`config.mk`:
```
export PLATFORM = asap7
export DESIGN_NAME = frost32_mem_arbiter_flat
export DESIGN_NICKNAME = d
export VERILOG_FILES = /design/src/rtl/frost32_mem_arbiter_if.sv /design/src/rtl/frost32_mem_arbiter.sv /design/src/flat_wrapper.sv
export SDC_FILE = /design/constraint.sdc
export NUM_CORES = 1
export LEC_CHECK = 0
export BUFFER_PORTS_ARGS = -buffer_cell BUFx3_ASAP7_75t_R
export CAP_MARGIN = 5
export CORE_MARGIN = 1
export CORE_UTILIZATION = 51
export CORNER = TC
export DETAILED_ROUTE_END_ITERATION = 8
export GPL_ROUTABILITY_DRIVEN = 0
export GPL_TIMING_DRIVEN = 0
export HOLD_SLACK_MARGIN = 6.0
export PLACE_DENSITY = 0.82
export SKIP_LAST_GASP = 1
export SYNTH_ARGS = -nofsm -noshare
export SYNTH_HDL_FRONTEND = slang
export SYNTH_SLANG_ARGS = --single-unit
export TNS_END_PERCENT = 10
```
`constraint.sdc`:
```
# times in ps, capacitances in fF
create_clock -name clk -period 320 [get_ports clk]
set_clock_uncertainty 20 [all_clocks]
set_input_delay 96 -clock clk [delete_from_list [all_inputs] [get_ports clk]]
set_output_delay 96 -clock clk [all_outputs]
set_load 2 [all_outputs]
```
`src/rtl/frost32_mem_arbiter_if.sv`:
```
// Bundle of the two requester ports and the external memory port around the arbiter.
// Carries no logic of its own; timing is set by the arbiter.
// The master view belongs to the arbiter, the slave view to requesters and memory.
interface frost32_mem_arbiter_if;
    // instruction fetch requester
    logic        fetch_req;
    logic [31:0] fetch_addr;
    logic        fetch_ack;
    logic [31:0] fetch_rdata;
    logic        fetch_err;

    // data-access requester
    logic        data_req;
    logic [31:0] data_addr;
    logic [31:0] data_wdata;
    logic        data_access_type;
    logic [1:0]  data_access_size;
    logic        data_ack;
    logic [31:0] data_rdata;
    logic        data_err;

    // shared external memory port
    logic        mem_req;
    logic [31:0] mem_addr;
    logic [31:0] mem_wdata;
    logic        mem_access_type;
    logic [1:0]  mem_access_size;
    logic        mem_ack;
    logic [31:0] mem_rdata;

    modport master (
        input  fetch_req, fetch_addr,
        output fetch_ack, fetch_rdata, fetch_err,
        input  data_req, data_addr, data_wdata, data_access_type, data_access_size,
        output data_ack, data_rdata, data_err,
        output mem_req, mem_addr, mem_wdata, mem_access_type, mem_access_size,
        input  mem_ack, mem_rdata
    );

    modport slave (
        output fetch_req, fetch_addr,
        input  fetch_ack, fetch_rdata, fetch_err,
        output data_req, data_addr, data_wdata, data_access_type, data_access_size,
        input  data_ack, data_rdata, data_err,
        input  mem_req, mem_addr, mem_wdata, mem_access_type, mem_access_size,
        output mem_ack, mem_rdata
    );
endinterface

```
`src/rtl/frost32_mem_arbiter.sv`:
```
// Arbitrates one external memory port between instruction fetch and data access.
// Latency: request to mem_req 1 cycle, mem_ack to requester ack 1 cycle, 3 cycles minimum per access.
// Backpressure: requesters hold req until their one-cycle ack; memory stalls by withholding mem_ack.
module frost32_mem_arbiter #(
    parameter int TIMEOUT_CYCLES = 64,
    parameter int FAIR_ARB       = 0
) (
    input  logic                  clk,
    input  logic                  rst_n,
    frost32_mem_arbiter_if.master bus
);

    // counter only needs to reach TIMEOUT_CYCLES-1
    localparam int               CNT_W    = (TIMEOUT_CYCLES > 1) ? $clog2(TIMEOUT_CYCLES) : 1;
    localparam logic [CNT_W-1:0] CNT_LAST = (TIMEOUT_CYCLES > 0) ? CNT_W'(TIMEOUT_CYCLES - 1) : '0;
    localparam bit               TIMEOUT_EN = (TIMEOUT_CYCLES != 0);
    localparam logic [1:0]       SIZE_BAD   = 2'd3;

    typedef enum logic [1:0] {
        StIdle  = 2'd0,
        StFetch = 2'd1,
        StData  = 2'd2,
        StAck   = 2'd3
    } state_t;

    typedef enum logic {
        GrantFetch = 1'b0,
        GrantData  = 1'b1
    } grant_t;

    state_t           state_q,       state_nxt;
    grant_t           last_grant_q,  last_grant_nxt;
    logic [CNT_W-1:0] cnt_q,         cnt_nxt;

    logic             fetch_ack_q,   fetch_ack_nxt;
    logic [31:0]      fetch_rdata_q, fetch_rdata_nxt;
    logic             fetch_err_q,   fetch_err_nxt;
    logic             data_ack_q,    data_ack_nxt;
    logic [31:0]      data_rdata_q,  data_rdata_nxt;
    logic             data_err_q,    data_err_nxt;

    logic             mem_req_q,     mem_req_nxt;
    logic [31:0]      mem_addr_q,    mem_addr_nxt;
    logic [31:0]      mem_wdata_q,   mem_wdata_nxt;
    logic             mem_type_q,    mem_type_nxt;
    logic [1:0]       mem_size_q,    mem_size_nxt;

    logic             grant_data;
    logic             grant_fetch;
    logic             timeout_hit;

    // pick a winner among pending requests; data wins ties unless round-robin is enabled
    always_comb begin
        grant_data  = 1'b0;
        grant_fetch = 1'b0;
        if (bus.data_req && bus.fetch_req) begin
            if ((FAIR_ARB != 0) && (last_grant_q == GrantData)) begin
                grant_fetch = 1'b1;
            end else begin
                grant_data = 1'b1;
            end
        end else if (bus.data_req) begin
            grant_data = 1'b1;
        end else if (bus.fetch_req) begin
            grant_fetch = 1'b1;
        end
    end

    // memory has stalled too long; a same-cycle mem_ack takes priority over this
    assign timeout_hit = TIMEOUT_EN && (cnt_q == CNT_LAST);

    // next-state and next-output logic; acks and errors default low so they pulse for one cycle
    always_comb begin
        state_nxt       = state_q;
        last_grant_nxt  = last_grant_q;
        cnt_nxt         = cnt_q;
        fetch_ack_nxt   = 1'b0;
        fetch_err_nxt   = 1'b0;
        fetch_rdata_nxt = fetch_rdata_q;
        data_ack_nxt    = 1'b0;
        data_err_nxt    = 1'b0;
        data_rdata_nxt  = data_rdata_q;
        mem_req_nxt     = mem_req_q;
        mem_addr_nxt    = mem_addr_q;
        mem_wdata_nxt   = mem_wdata_q;
        mem_type_nxt    = mem_type_q;
        mem_size_nxt    = mem_size_q;

        case (state_q)
            StIdle: begin
                cnt_nxt = '0;
                if (grant_data) begin
                    last_grant_nxt = GrantData;
                    if (bus.data_access_size == SIZE_BAD) begin
                        // rejected locally, memory never sees it
                        data_ack_nxt   = 1'b1;
                        data_err_nxt   = 1'b1;
                        data_rdata_nxt = '0;
                        state_nxt      = StAck;
                    end else begin
                        mem_req_nxt   = 1'b1;
                        mem_addr_nxt  = bus.data_addr;
                        mem_wdata_nxt = bus.data_wdata;
                        mem_type_nxt  = bus.data_access_type;
                        mem_size_nxt  = bus.data_access_size;
                        state_nxt     = StData;
                    end
                end else if (grant_fetch) begin
                    last_grant_nxt = GrantFetch;
                    mem_req_nxt    = 1'b1;
                    mem_addr_nxt   = bus.fetch_addr;
                    mem_wdata_nxt  = '0;
                    mem_type_nxt   = 1'b0;
                    mem_size_nxt   = 2'd0;
                    state_nxt      = StFetch;
                end
            end

            StFetch: begin
                if (bus.mem_ack) begin
                    mem_req_nxt     = 1'b0;
                    fetch_ack_nxt   = 1'b1;
                    fetch_rdata_nxt = bus.mem_rdata;
                    state_nxt       = StAck;
                end else if (timeout_hit) begin
                    mem_req_nxt     = 1'b0;
                    fetch_ack_nxt   = 1'b1;
                    fetch_err_nxt   = 1'b1;
                    fetch_rdata_nxt = '0;
                    state_nxt       = StAck;
                end else begin
                    cnt_nxt = cnt_q + CNT_W'(1);
                end
            end

            StData: begin
                if (bus.mem_ack) begin
                    mem_req_nxt    = 1'b0;
                    data_ack_nxt   = 1'b1;
                    // writes return no data
                    data_rdata_nxt = mem_type_q ? 32'd0 : bus.mem_rdata;
                    state_nxt      = StAck;
                end else if (timeout_hit) begin
                    mem_req_nxt    = 1'b0;
                    data_ack_nxt   = 1'b1;
                    data_err_nxt   = 1'b1;
                    data_rdata_nxt = '0;
                    state_nxt      = StAck;
                end else begin
                    cnt_nxt = cnt_q + CNT_W'(1);
                end
            end

            StAck: begin
                // requests are ignored here; the requester drops req while it sees ack
                cnt_nxt   = '0;
                state_nxt = StIdle;
            end

            default: begin
                state_nxt   = StIdle;
                mem_req_nxt = 1'b0;
                cnt_nxt     = '0;
            end
        endcase
    end

    // state and output registers; reset abandons any in-flight access
    always_ff @(posedge clk or negedge rst_n) begin
        if (!rst_n) begin
            state_q       <= StIdle;
            last_grant_q  <= GrantFetch;
            cnt_q         <= '0;
            fetch_ack_q   <= 1'b0;
            fetch_rdata_q <= '0;
            fetch_err_q   <= 1'b0;
            data_ack_q    <= 1'b0;
            data_rdata_q  <= '0;
            data_err_q    <= 1'b0;
            mem_req_q     <= 1'b0;
            mem_addr_q    <= '0;
            mem_wdata_q   <= '0;
            mem_type_q    <= 1'b0;
            mem_size_q    <= 2'd0;
        end else begin
            state_q       <= state_nxt;
            last_grant_q  <= last_grant_nxt;
            cnt_q         <= cnt_nxt;
            fetch_ack_q   <= fetch_ack_nxt;
            fetch_rdata_q <= fetch_rdata_nxt;
            fetch_err_q   <= fetch_err_nxt;
            data_ack_q    <= data_ack_nxt;
            data_rdata_q  <= data_rdata_nxt;
            data_err_q    <= data_err_nxt;
            mem_req_q     <= mem_req_nxt;
            mem_addr_q    <= mem_addr_nxt;
            mem_wdata_q   <= mem_wdata_nxt;
            mem_type_q    <= mem_type_nxt;
            mem_size_q    <= mem_size_nxt;
        end
    end

    assign bus.fetch_ack       = fetch_ack_q;
    assign bus.fetch_rdata     = fetch_rdata_q;
    assign bus.fetch_err       = fetch_err_q;
    assign bus.data_ack        = data_ack_q;
    assign bus.data_rdata      = data_rdata_q;
    assign bus.data_err        = data_err_q;
    assign bus.mem_req         = mem_req_q;
    assign bus.mem_addr        = mem_addr_q;
    assign bus.mem_wdata       = mem_wdata_q;
    assign bus.mem_access_type = mem_type_q;
    assign bus.mem_access_size = mem_size_q;

    // only one requester can ever be completing
    assert property (@(posedge clk) disable iff (!rst_n) !(fetch_ack_q && data_ack_q));

    // the memory-side attributes never change under an outstanding request
    assert property (@(posedge clk) disable iff (!rst_n)
        (mem_req_q && $past(mem_req_q)) |-> ($stable(mem_addr_q) && $stable(mem_wdata_q)
                                            && $stable(mem_type_q) && $stable(mem_size_q)));

endmodule

```
`src/flat_wrapper.sv`:
```
// flat-port wrapper written by rule: the top's interface ports become plain ports
module frost32_mem_arbiter_flat 
#(
    parameter int TIMEOUT_CYCLES = 64,
    parameter int FAIR_ARB       = 0
)
  (clk, rst_n, bus_fetch_req, bus_fetch_addr, bus_fetch_ack, bus_fetch_rdata, bus_fetch_err, bus_data_req, bus_data_addr, bus_data_wdata, bus_data_access_type, bus_data_access_size, bus_data_ack, bus_data_rdata, bus_data_err, bus_mem_req, bus_mem_addr, bus_mem_wdata, bus_mem_access_type, bus_mem_access_size, bus_mem_ack, bus_mem_rdata);
  frost32_mem_arbiter_if bus_i ();
  input  logic clk;
  input  logic rst_n;
  input wire logic [$bits(bus_i.fetch_req)-1:0] bus_fetch_req;
  input wire logic [$bits(bus_i.fetch_addr)-1:0] bus_fetch_addr;
  output wire logic [$bits(bus_i.fetch_ack)-1:0] bus_fetch_ack;
  output wire logic [$bits(bus_i.fetch_rdata)-1:0] bus_fetch_rdata;
  output wire logic [$bits(bus_i.fetch_err)-1:0] bus_fetch_err;
  input wire logic [$bits(bus_i.data_req)-1:0] bus_data_req;
  input wire logic [$bits(bus_i.data_addr)-1:0] bus_data_addr;
  input wire logic [$bits(bus_i.data_wdata)-1:0] bus_data_wdata;
  input wire logic [$bits(bus_i.data_access_type)-1:0] bus_data_access_type;
  input wire logic [$bits(bus_i.data_access_size)-1:0] bus_data_access_size;
  output wire logic [$bits(bus_i.data_ack)-1:0] bus_data_ack;
  output wire logic [$bits(bus_i.data_rdata)-1:0] bus_data_rdata;
  output wire logic [$bits(bus_i.data_err)-1:0] bus_data_err;
  output wire logic [$bits(bus_i.mem_req)-1:0] bus_mem_req;
  output wire logic [$bits(bus_i.mem_addr)-1:0] bus_mem_addr;
  output wire logic [$bits(bus_i.mem_wdata)-1:0] bus_mem_wdata;
  output wire logic [$bits(bus_i.mem_access_type)-1:0] bus_mem_access_type;
  output wire logic [$bits(bus_i.mem_access_size)-1:0] bus_mem_access_size;
  input wire logic [$bits(bus_i.mem_ack)-1:0] bus_mem_ack;
  input wire logic [$bits(bus_i.mem_rdata)-1:0] bus_mem_rdata;
  assign bus_i.fetch_req = bus_fetch_req;
  assign bus_i.fetch_addr = bus_fetch_addr;
  assign bus_fetch_ack = bus_i.fetch_ack;
  assign bus_fetch_rdata = bus_i.fetch_rdata;
  assign bus_fetch_err = bus_i.fetch_err;
  assign bus_i.data_req = bus_data_req;
  assign bus_i.data_addr = bus_data_addr;
  assign bus_i.data_wdata = bus_data_wdata;
  assign bus_i.data_access_type = bus_data_access_type;
  assign bus_i.data_access_size = bus_data_access_size;
  assign bus_data_ack = bus_i.data_ack;
  assign bus_data_rdata = bus_i.data_rdata;
  assign bus_data_err = bus_i.data_err;
  assign bus_mem_req = bus_i.mem_req;
  assign bus_mem_addr = bus_i.mem_addr;
  assign bus_mem_wdata = bus_i.mem_wdata;
  assign bus_mem_access_type = bus_i.mem_access_type;
  assign bus_mem_access_size = bus_i.mem_access_size;
  assign bus_i.mem_ack = bus_mem_ack;
  assign bus_i.mem_rdata = bus_mem_rdata;
  frost32_mem_arbiter #(.TIMEOUT_CYCLES(TIMEOUT_CYCLES), .FAIR_ARB(FAIR_ARB)) u_core (.clk(clk), .rst_n(rst_n), .bus(bus_i));
endmodule
```
==> results.py, run 1 <==
metrics = {
    "drt": {
        "drt-initial-drc-count": 182,
        "drt_wl_total_mm": 2.263,
        "post_drt_wl_per_cell_um": 1.913,
        "drt_pass1_iterations": 4,
        "detail-route-antenna-nets": 0,
        "drc": 0,
        "via_per_inst": 6.295,
        "num_vias": 7447,
    },
    "floorplan": {
        "row_count": 49,
        "io_pins": 272,
        "die_w_um": 15.53,
        "start_util": 0.5231,
        "dieHeight_um": 15.53,
        "die-area_sq_um": 241.3,
        "core_area_sq_um": 178.6,
    },
    "global_routing": {
        "overflow": 0,
        "grt_start_max_net_pins": 60,
        "top_usage_layer": "M2",
        "grt_pass1_vias": 6978,
        "global_route.usage.total": 0.1111,
        "grt_util_m3": 0.2004,
        "use_m2": 0.2265,
        "grtUsagem4": 0.07032,
        "grt_pass1_wl_mm": 3.436,
    },
    "sta": {
        "fin_crit_sh": 0.9860,
        "setup_ws_ps": 4.476,
        "setup_violations": 0,
        "holdWs_ps": 10.70,
        "rsz0062_at_grt": "false",
        "fin_tns_setup_ps": 0,
        "tightest_slew_ps": 71.05,
        "period_needed_ps": 315.5,
        "slew_headroom": 0.7780,
        "slew_violations": 0,
        "hold_viol_final": 0,
        "fmax_ghz": 3.169,
    },
    "clocking": {
        "ctsLongestPathBuffers": 2,
        "clockRootBuffer": "BUFx4",
        "cts_tree": "built",
        "cts_buffers": 17,
        "cts_sinks": 144,
        "clk_pin_slew_ps": 17,
        "htree_levels": 4,
        "clkLatencyLatePin_ps": 84,
    },
    "synthesis": {
        "syn_area_per_cell_sq_um": 0.1542,
        "syn_area_sq_um": 93.43,
        "ys_seq_elements": 144,
        "async_reset_ff_frac": 1.000,
        "synth_top_cell_area_share": 0.5843,
        "seq_area_frac_synth": 0.5843,
        "synth_warnings": 1,
        "synthFlopType": "DFFASRHQNx1",
        "yosysUniqueCellTypes": 26,
        "yosys-top-cells-area": "DFFASRHQNx1 58%, INVx1 8.3%, AO22x1 7.9%",
        "yosysMostFrequentCell": "INVx1",
        "syn_inst": 606,
        "yosysTopAreaCell": "DFFASRHQNx1",
        "synthTopCellsByCount": "178 x INVx1, 144 x DFFASRHQNx1, 56 x AO22x1, 36 x NAND2x1",
    },
    "setup_path": {
        "required_ps": 375,
        "path_class": "register to register",
        "worstPathArrival_ps": 370,
        "critPathMaxFanout": 10,
        "cp-start-kind": "register",
        "end_kind": "register",
        "ff2ff_path_depth": 5,
    },
    "final_layout": {
        "drive_above_1_share": 0.3954,
        "nFillCells": 844,
        "stdcell_area_sq_um": 135.2,
        "antenna_cells": 0,
        "fin_util": 0.7571,
        "area_growth_pct": 44.74,
        "finalNetCount": 1208,
    },
    "hold_path": {
        "min_path_cells": 2,
        "hold_class": "input pin to register",
    },
    "placement": {
        "dp_hpwl_mm": 1.765,
        "io_buffers": 270,
        "placed_area_sq_um": 127.4,
        "place_ws_ps": -19.81,
    },
    "power": {
        "p_leak_nw": 96.62,
        "vdd_drop_max_v": 0.006253,
        "power_density_nw_per_um2": 19270,
    },
    "outcome": {
        "status": "finished clean",
    },
    "job": {
        "drv_cap": 0,
    },
}
## placed cells by master, fill, tap and decap left out
cell type / n
AND2x2: 1
AND3x1: 7
AND4x1: 3
AO21x1: 6
AO22x1: 56
AO22x2: 10
AO32x1: 33
AOI21x1: 34
BUFx10: 19
BUFx16f: 1
BUFx2: 64
BUFx24: 2
BUFx3: 272
BUFx4: 2
BUFx6f: 3
CKINVDCx5p33: 2
DFFASRHQNx1: 144
INVx1: 178
INVx3: 4
INVx4: 1
INVx5: 1
INVx6: 4
NAND2x1: 36
NOR2x1: 4
NOR3x1: 2
OA211x2: 35
OA21x2: 1
OAI21x1: 3
OR2x2: 1
OR3x1: 6
OR3x2: 1
OR4x2: 2
TIEHIx1: 144
XNOR2x2: 2
XOR2x2: 1
## path summary, 6_finish.rpt
path | start | end | slack [ps]
max | u_core.cnt_q[0] | u_core.bus.fetch_rdata[14] | 4
min reg2reg | u_core.bus.mem_req | u_core.bus.mem_req | 37
max in group asynchronous | rst_n | u_core.bus.fetch_rdata[23] | 131
min | bus_data_wdata[3] | u_core.bus.mem_wdata[3] | 11
min in group asynchronous | rst_n | u_core.bus.mem_addr[7] | 21
max reg2reg | u_core.cnt_q[0] | u_core.bus.fetch_rdata[14] | 4
## per-layer routing
layer / vias to the layer above / routed length [um]
M1: 2770 / -
M7: - / 0
M3: 639 / 1026
M4: 165 / 372
M5: 2 / 179
M2: 3869 / 684
M6: 2 / 0
## flip-flops by register name (all words and copies together), names as in the netlist
| name | cells |
|---|---|
| u_core.bus.data_ack | 1 |
| u_core.bus.data_rdata | 32 |
| u_core.state_q | 2 |
| u_core.bus.mem_addr | 32 |
| u_core.bus.mem_access_type | 1 |
| u_core.bus.mem_access_size | 2 |
| u_core.bus.data_err | 1 |
| u_core.cnt_q | 6 |
| u_core.bus.mem_wdata | 32 |
| u_core.bus.fetch_err | 1 |
| u_core.bus.fetch_rdata | 32 |
| u_core.bus.fetch_ack | 1 |
| u_core.bus.mem_req | 1 |
## worst max-delay path: stages (launching register included)
cell and delay (ps):
DFFASRHQNx1 74, OR4x2 62, OA21x2 34, OR3x1 44, BUFx2 39, AO22x2 31
## cell type report
cell class | instances | area, sq um | area share
Inverter | 178 | 7.786 | 0.05757
Clock inverter | 12 | 1.589 | 0.01175
Buffer | 39 | 3.076 | 0.02275
Multi-Input combinational cell | 244 | 27.94 | 0.2066
Timing Repair Buffer | 304 | 27.12 | 0.2005
Sequential cell | 144 | 54.59 | 0.4037
Clock buffer | 20 | 3.980 | 0.02943
Tie cell | 144 | 6.299 | 0.04658
Tap cell | 98 | 2.858 | 0.02113
## power by group
group / leakage [nW] / internal [mW] / switching (mW)
Combinational: 65.1 / 0.582 / 0.579
Clock: 7.39 / 0.279 / 0.229
Sequential: 24.1 / 0.835 / 0.103
## stage by stage
step                      power (mW)  std cells
final                          2.606       1183
after global routing           2.694       1183
after CTS                      2.604       1154
after detailed placement       2.100       1120
after global placement         2.080       1117
after floorplan                1.610        749
## cell families after synthesis
family                 synth area share
AO/OA/AOI/OAI                    0.2321
XOR/XNOR                       0.005150
buffers and inverters            0.1163
flip-flops                       0.5843
other                         0.0004682
AND/OR/NAND/NOR                 0.06180
## what timing repair did
action                     4_1_cts  5_1_grt
setup endpoints to repair        0       42
setup buffers                    0        2
resized for setup                0        0
hold endpoints to repair         2       30
hold buffers                     2       27
Power figures use the tool's default switching activity.
==> inputs of run 2 (changes only) <==
- ABC_AREA: unset -> 1
- PLACE_DENSITY: 0.82 -> 0.81
==> run 2 against run 1 <==
Sequential cell count stayed put. Critical path depth is 3 lower. Cell count is 12% higher. Worst hold slack worse by 1.5 ps. Synthesized cell count is 24% higher. Sequential share of layout area is 2.6 points lower. Final area is 6.8% higher. Largest cell class unchanged.
==> results.py, run 2 <==
metrics = {
    "outcome": {
        "status": "finished clean",
    },
    "drt": {
        "detail-route-antenna-nets": 0,
        "drt_wl_total_mm": 2.285,
        "via_per_inst": 5.855,
        "post_drt_wl_per_cell_um": 1.726,
        "drt_pass1_iterations": 3,
        "m4WireLength_um": 343,
        "drt-initial-drc-count": 151,
        "routed-wl-m3_mm": 1.025,
        "num_vias": 7752,
        "drc": 0,
        "m2Wirelength_um": 760,
    },
    "clocking": {
        "clk_pin_slew_ps": 17,
        "clockRootBuffer": "BUFx4",
        "cts_tree": "built",
        "ctsLongestPathBuffers": 2,
        "cts_sinks": 144,
        "htree_levels": 4,
        "clkLatencyLatePin_ps": 83,
        "postCtsSetupBuffers": 0,
        "cts_buffers": 17,
    },
    "sta": {
        "hold_viol_final": 0,
        "period_needed_ps": 307.9,
        "fmax_ghz": 3.248,
        "fin_crit_sh": 0.9622,
        "slew_violations": 0,
        "setup_violations": 0,
        "tightest_slew_ps": 109.0,
        "slew_headroom": 0.6594,
        "rsz0062_at_grt": "false",
    },
    "synthesis": {
        "syn_inst": 749,
        "synthFlopType": "DFFASRHQNx1",
        "syn_area_per_cell_sq_um": 0.1382,
        "synth_warnings": 1,
        "yosys-top-cells-area": "DFFASRHQNx1 53%, INVx1 8.8%, OAI21x1 8.0%",
        "yosysMostFrequentCell": "INVx1",
        "yosysUniqueCellTypes": 27,
        "yosysTopAreaCell": "DFFASRHQNx1",
        "seq_area_frac_synth": 0.5272,
        "synth_top_cell_area_share": 0.5272,
        "ys_seq_elements": 144,
        "syn_area_sq_um": 103.5,
        "synthTopCellsByCount": "209 x INVx1, 144 x DFFASRHQNx1, 71 x OAI21x1, 67 x AO21x1, 65 x OR3x1",
        "async_reset_ff_frac": 1.000,
    },
    "hold_path": {
        "min_path_cells": 3,
        "hold_class": "input pin to register",
        "hp-start": "bus_data_wdata[18]",
        "hold-path-endpoint": "u_core.bus.mem_wdata[18]",
    },
    "final_layout": {
        "nFillCells": 1050,
        "area_growth_pct": 39.54,
        "drive_above_1_share": 0.3443,
        "finalNetCount": 1343,
        "final_cell_mix": "281 x BUFx3, 209 x INVx1, 144 x DFFASRHQNx1, 144 x TIEHIx1, 71 x OAI21x1",
        "final_cells": 1324,
        "final_common_cell": "BUFx3",
        "antenna_cells": 0,
        "stdcell_area_sq_um": 144.5,
    },
    "global_routing": {
        "grt_pass1_wl_mm": 3.640,
        "grt_pass1_vias": 7400,
        "overflow": 0,
        "global_route.usage.total": 0.1062,
        "grt_start_max_net_pins": 61,
    },
    "floorplan": {
        "row_count": 52,
        "core_area_sq_um": 199.4,
        "io_pins": 272,
        "die-area_sq_um": 264.0,
        "start_util": 0.5192,
        "dieHeight_um": 16.25,
        "die_w_um": 16.25,
    },
    "setup_path": {
        "required_ps": 204,
        "path_class": "register to output pin",
        "r2r-end": "u_core.bus.mem_addr[21]",
        "critPathMaxFanout": 3,
        "r2r_start": "u_core.state_q[1]",
        "end_kind": "output pin",
        "reg2reg_slack_ps": 14,
        "path_buf_inv": 2,
        "cp-start-kind": "register",
        "path_delay_family": "flip-flops",
        "ff2ff_path_depth": 8,
        "worstPathArrival_ps": 192,
        "path_cells": "INVx1 > BUFx3",
        "slowest_stage": "DFFASRHQNx1",
        "max_stage_delay_ps": 73,
    },
    "power": {
        "vdd_drop_max_v": 0.006167,
        "p_leak_nw": 105.8,
        "power_mw": 2.800,
        "power_density_nw_per_um2": 19380,
    },
    "placement": {
        "placed_area_sq_um": 137.4,
        "dp_hpwl_mm": 1.807,
        "io_buffers": 271,
        "dp.cells": 1269,
    },
    "job": {
        "drv_cap": 0,
    },
}
-- run 2: changes by cell type in the layout (fill, tap and decap cells not counted), sizes merged, moves of 23 or more --
| cell | previous run | this run |
|---|---|---|
| OAI22 | 0 | 34 |
| AO32 | 33 | 0 |
| OAI21 | 3 | 71 |
| NOR2 | 4 | 47 |
| AO21 | 6 | 67 |
| OR3 | 7 | 65 |
| AO22 | 66 | 0 |
| AND2 | 1 | 36 |
| INV | 188 | 223 |
| NAND2 | 36 | 13 |
| OA211 | 35 | 0 |
| AOI21 | 34 | 8 |
-- run 2: worst max-delay path by stage --
stage	startpoint	endpoint	slack [ps]	cells past startpoint
finish	u_core.bus.mem_access_type	bus_mem_access_type	12	2
global route	u_core.bus.mem_access_type	bus_mem_access_type	3	2
CTS	u_core.bus.mem_access_type	bus_mem_access_type	9	2
detailed placement	bus_data_req	u_core.bus.mem_wdata[6]	-28	7
global placement	bus_data_req	u_core.bus.mem_wdata[18]	-31	7
floorplan	bus_data_req	u_core.bus.mem_wdata[10]	21	6
-- run 2: what timing repair did --
| item | CTS | global route |
|---|---|---|
| hold endpoints to repair | 0 | 25 |
| resized for setup | 0 | 0 |
| hold buffers | 0 | 23 |
-- run 2: stage by stage --
stage / hold slack, ps / worst slack [ps] / TNS [ps] / utilization
after global placement: 35.27 / -30.97 / -913.5 / 0.6847
final: 9.226 / 12.09 / 0 / 0.7246
after global routing: 6.092 / 3.345 / 0 / 0.7246
after floorplan: 34.03 / 21.12 / 0 / -
after CTS: 6.325 / 8.646 / 0 / 0.7161
after detailed placement: 35.67 / -28.07 / -801.8 / 0.6892
-- run 2: kinds of logic after synthesis --
kind of cell    after synthesis  share of synthesized area
compound gates              181                     0.1945
simple gates                167                     0.1469
buf+inv                     253                     0.1263
other cells                   1                  0.0004225
xor+xnor                      3                   0.004647
flops                       144                     0.5272
-- run 2: worst min-delay path, stage by stage --
cell and delay, ps:
BUFx3 14, INVx1 8, OAI22x1 9
-- run 2: layout make-up --
type,count,area [sq um],area share
repair buffers,296,26.27,0.1819
multi-input cells,351,35.82,0.2480
flip-flops and latches,144,54.59,0.3778
clock inverters,12,1.429,0.009890
tie cells,144,6.299,0.04360
plain buffers,41,3.703,0.02563
inverters,212,9.375,0.06489
clock buffers,20,3.951,0.02735
well taps,104,3.033,0.02099
-- run 2: metal layers --
metal | up-vias | part of all wire | global-route usage
M5 | 0 | 0.068 | 0.04375
M4 | 136 | 0.15 | 0.06171
M1 | 3062 | - | -
M7 | - | 0 | 0
M6 | 0 | 0 | 0
M3 | 539 | 0.45 | 0.1927
M2 | 4015 | 0.33 | 0.2308
-- run 2: where the power goes --
part | leakage [nW] | internal [mW] | total (mW) | switching (mW)
clock network | 7.39 | 0.277 | 0.509 | 0.232
registers | 23.7 | 0.837 | 1.03 | 0.195
logic | 74.7 | 0.618 | 1.26 | 0.641
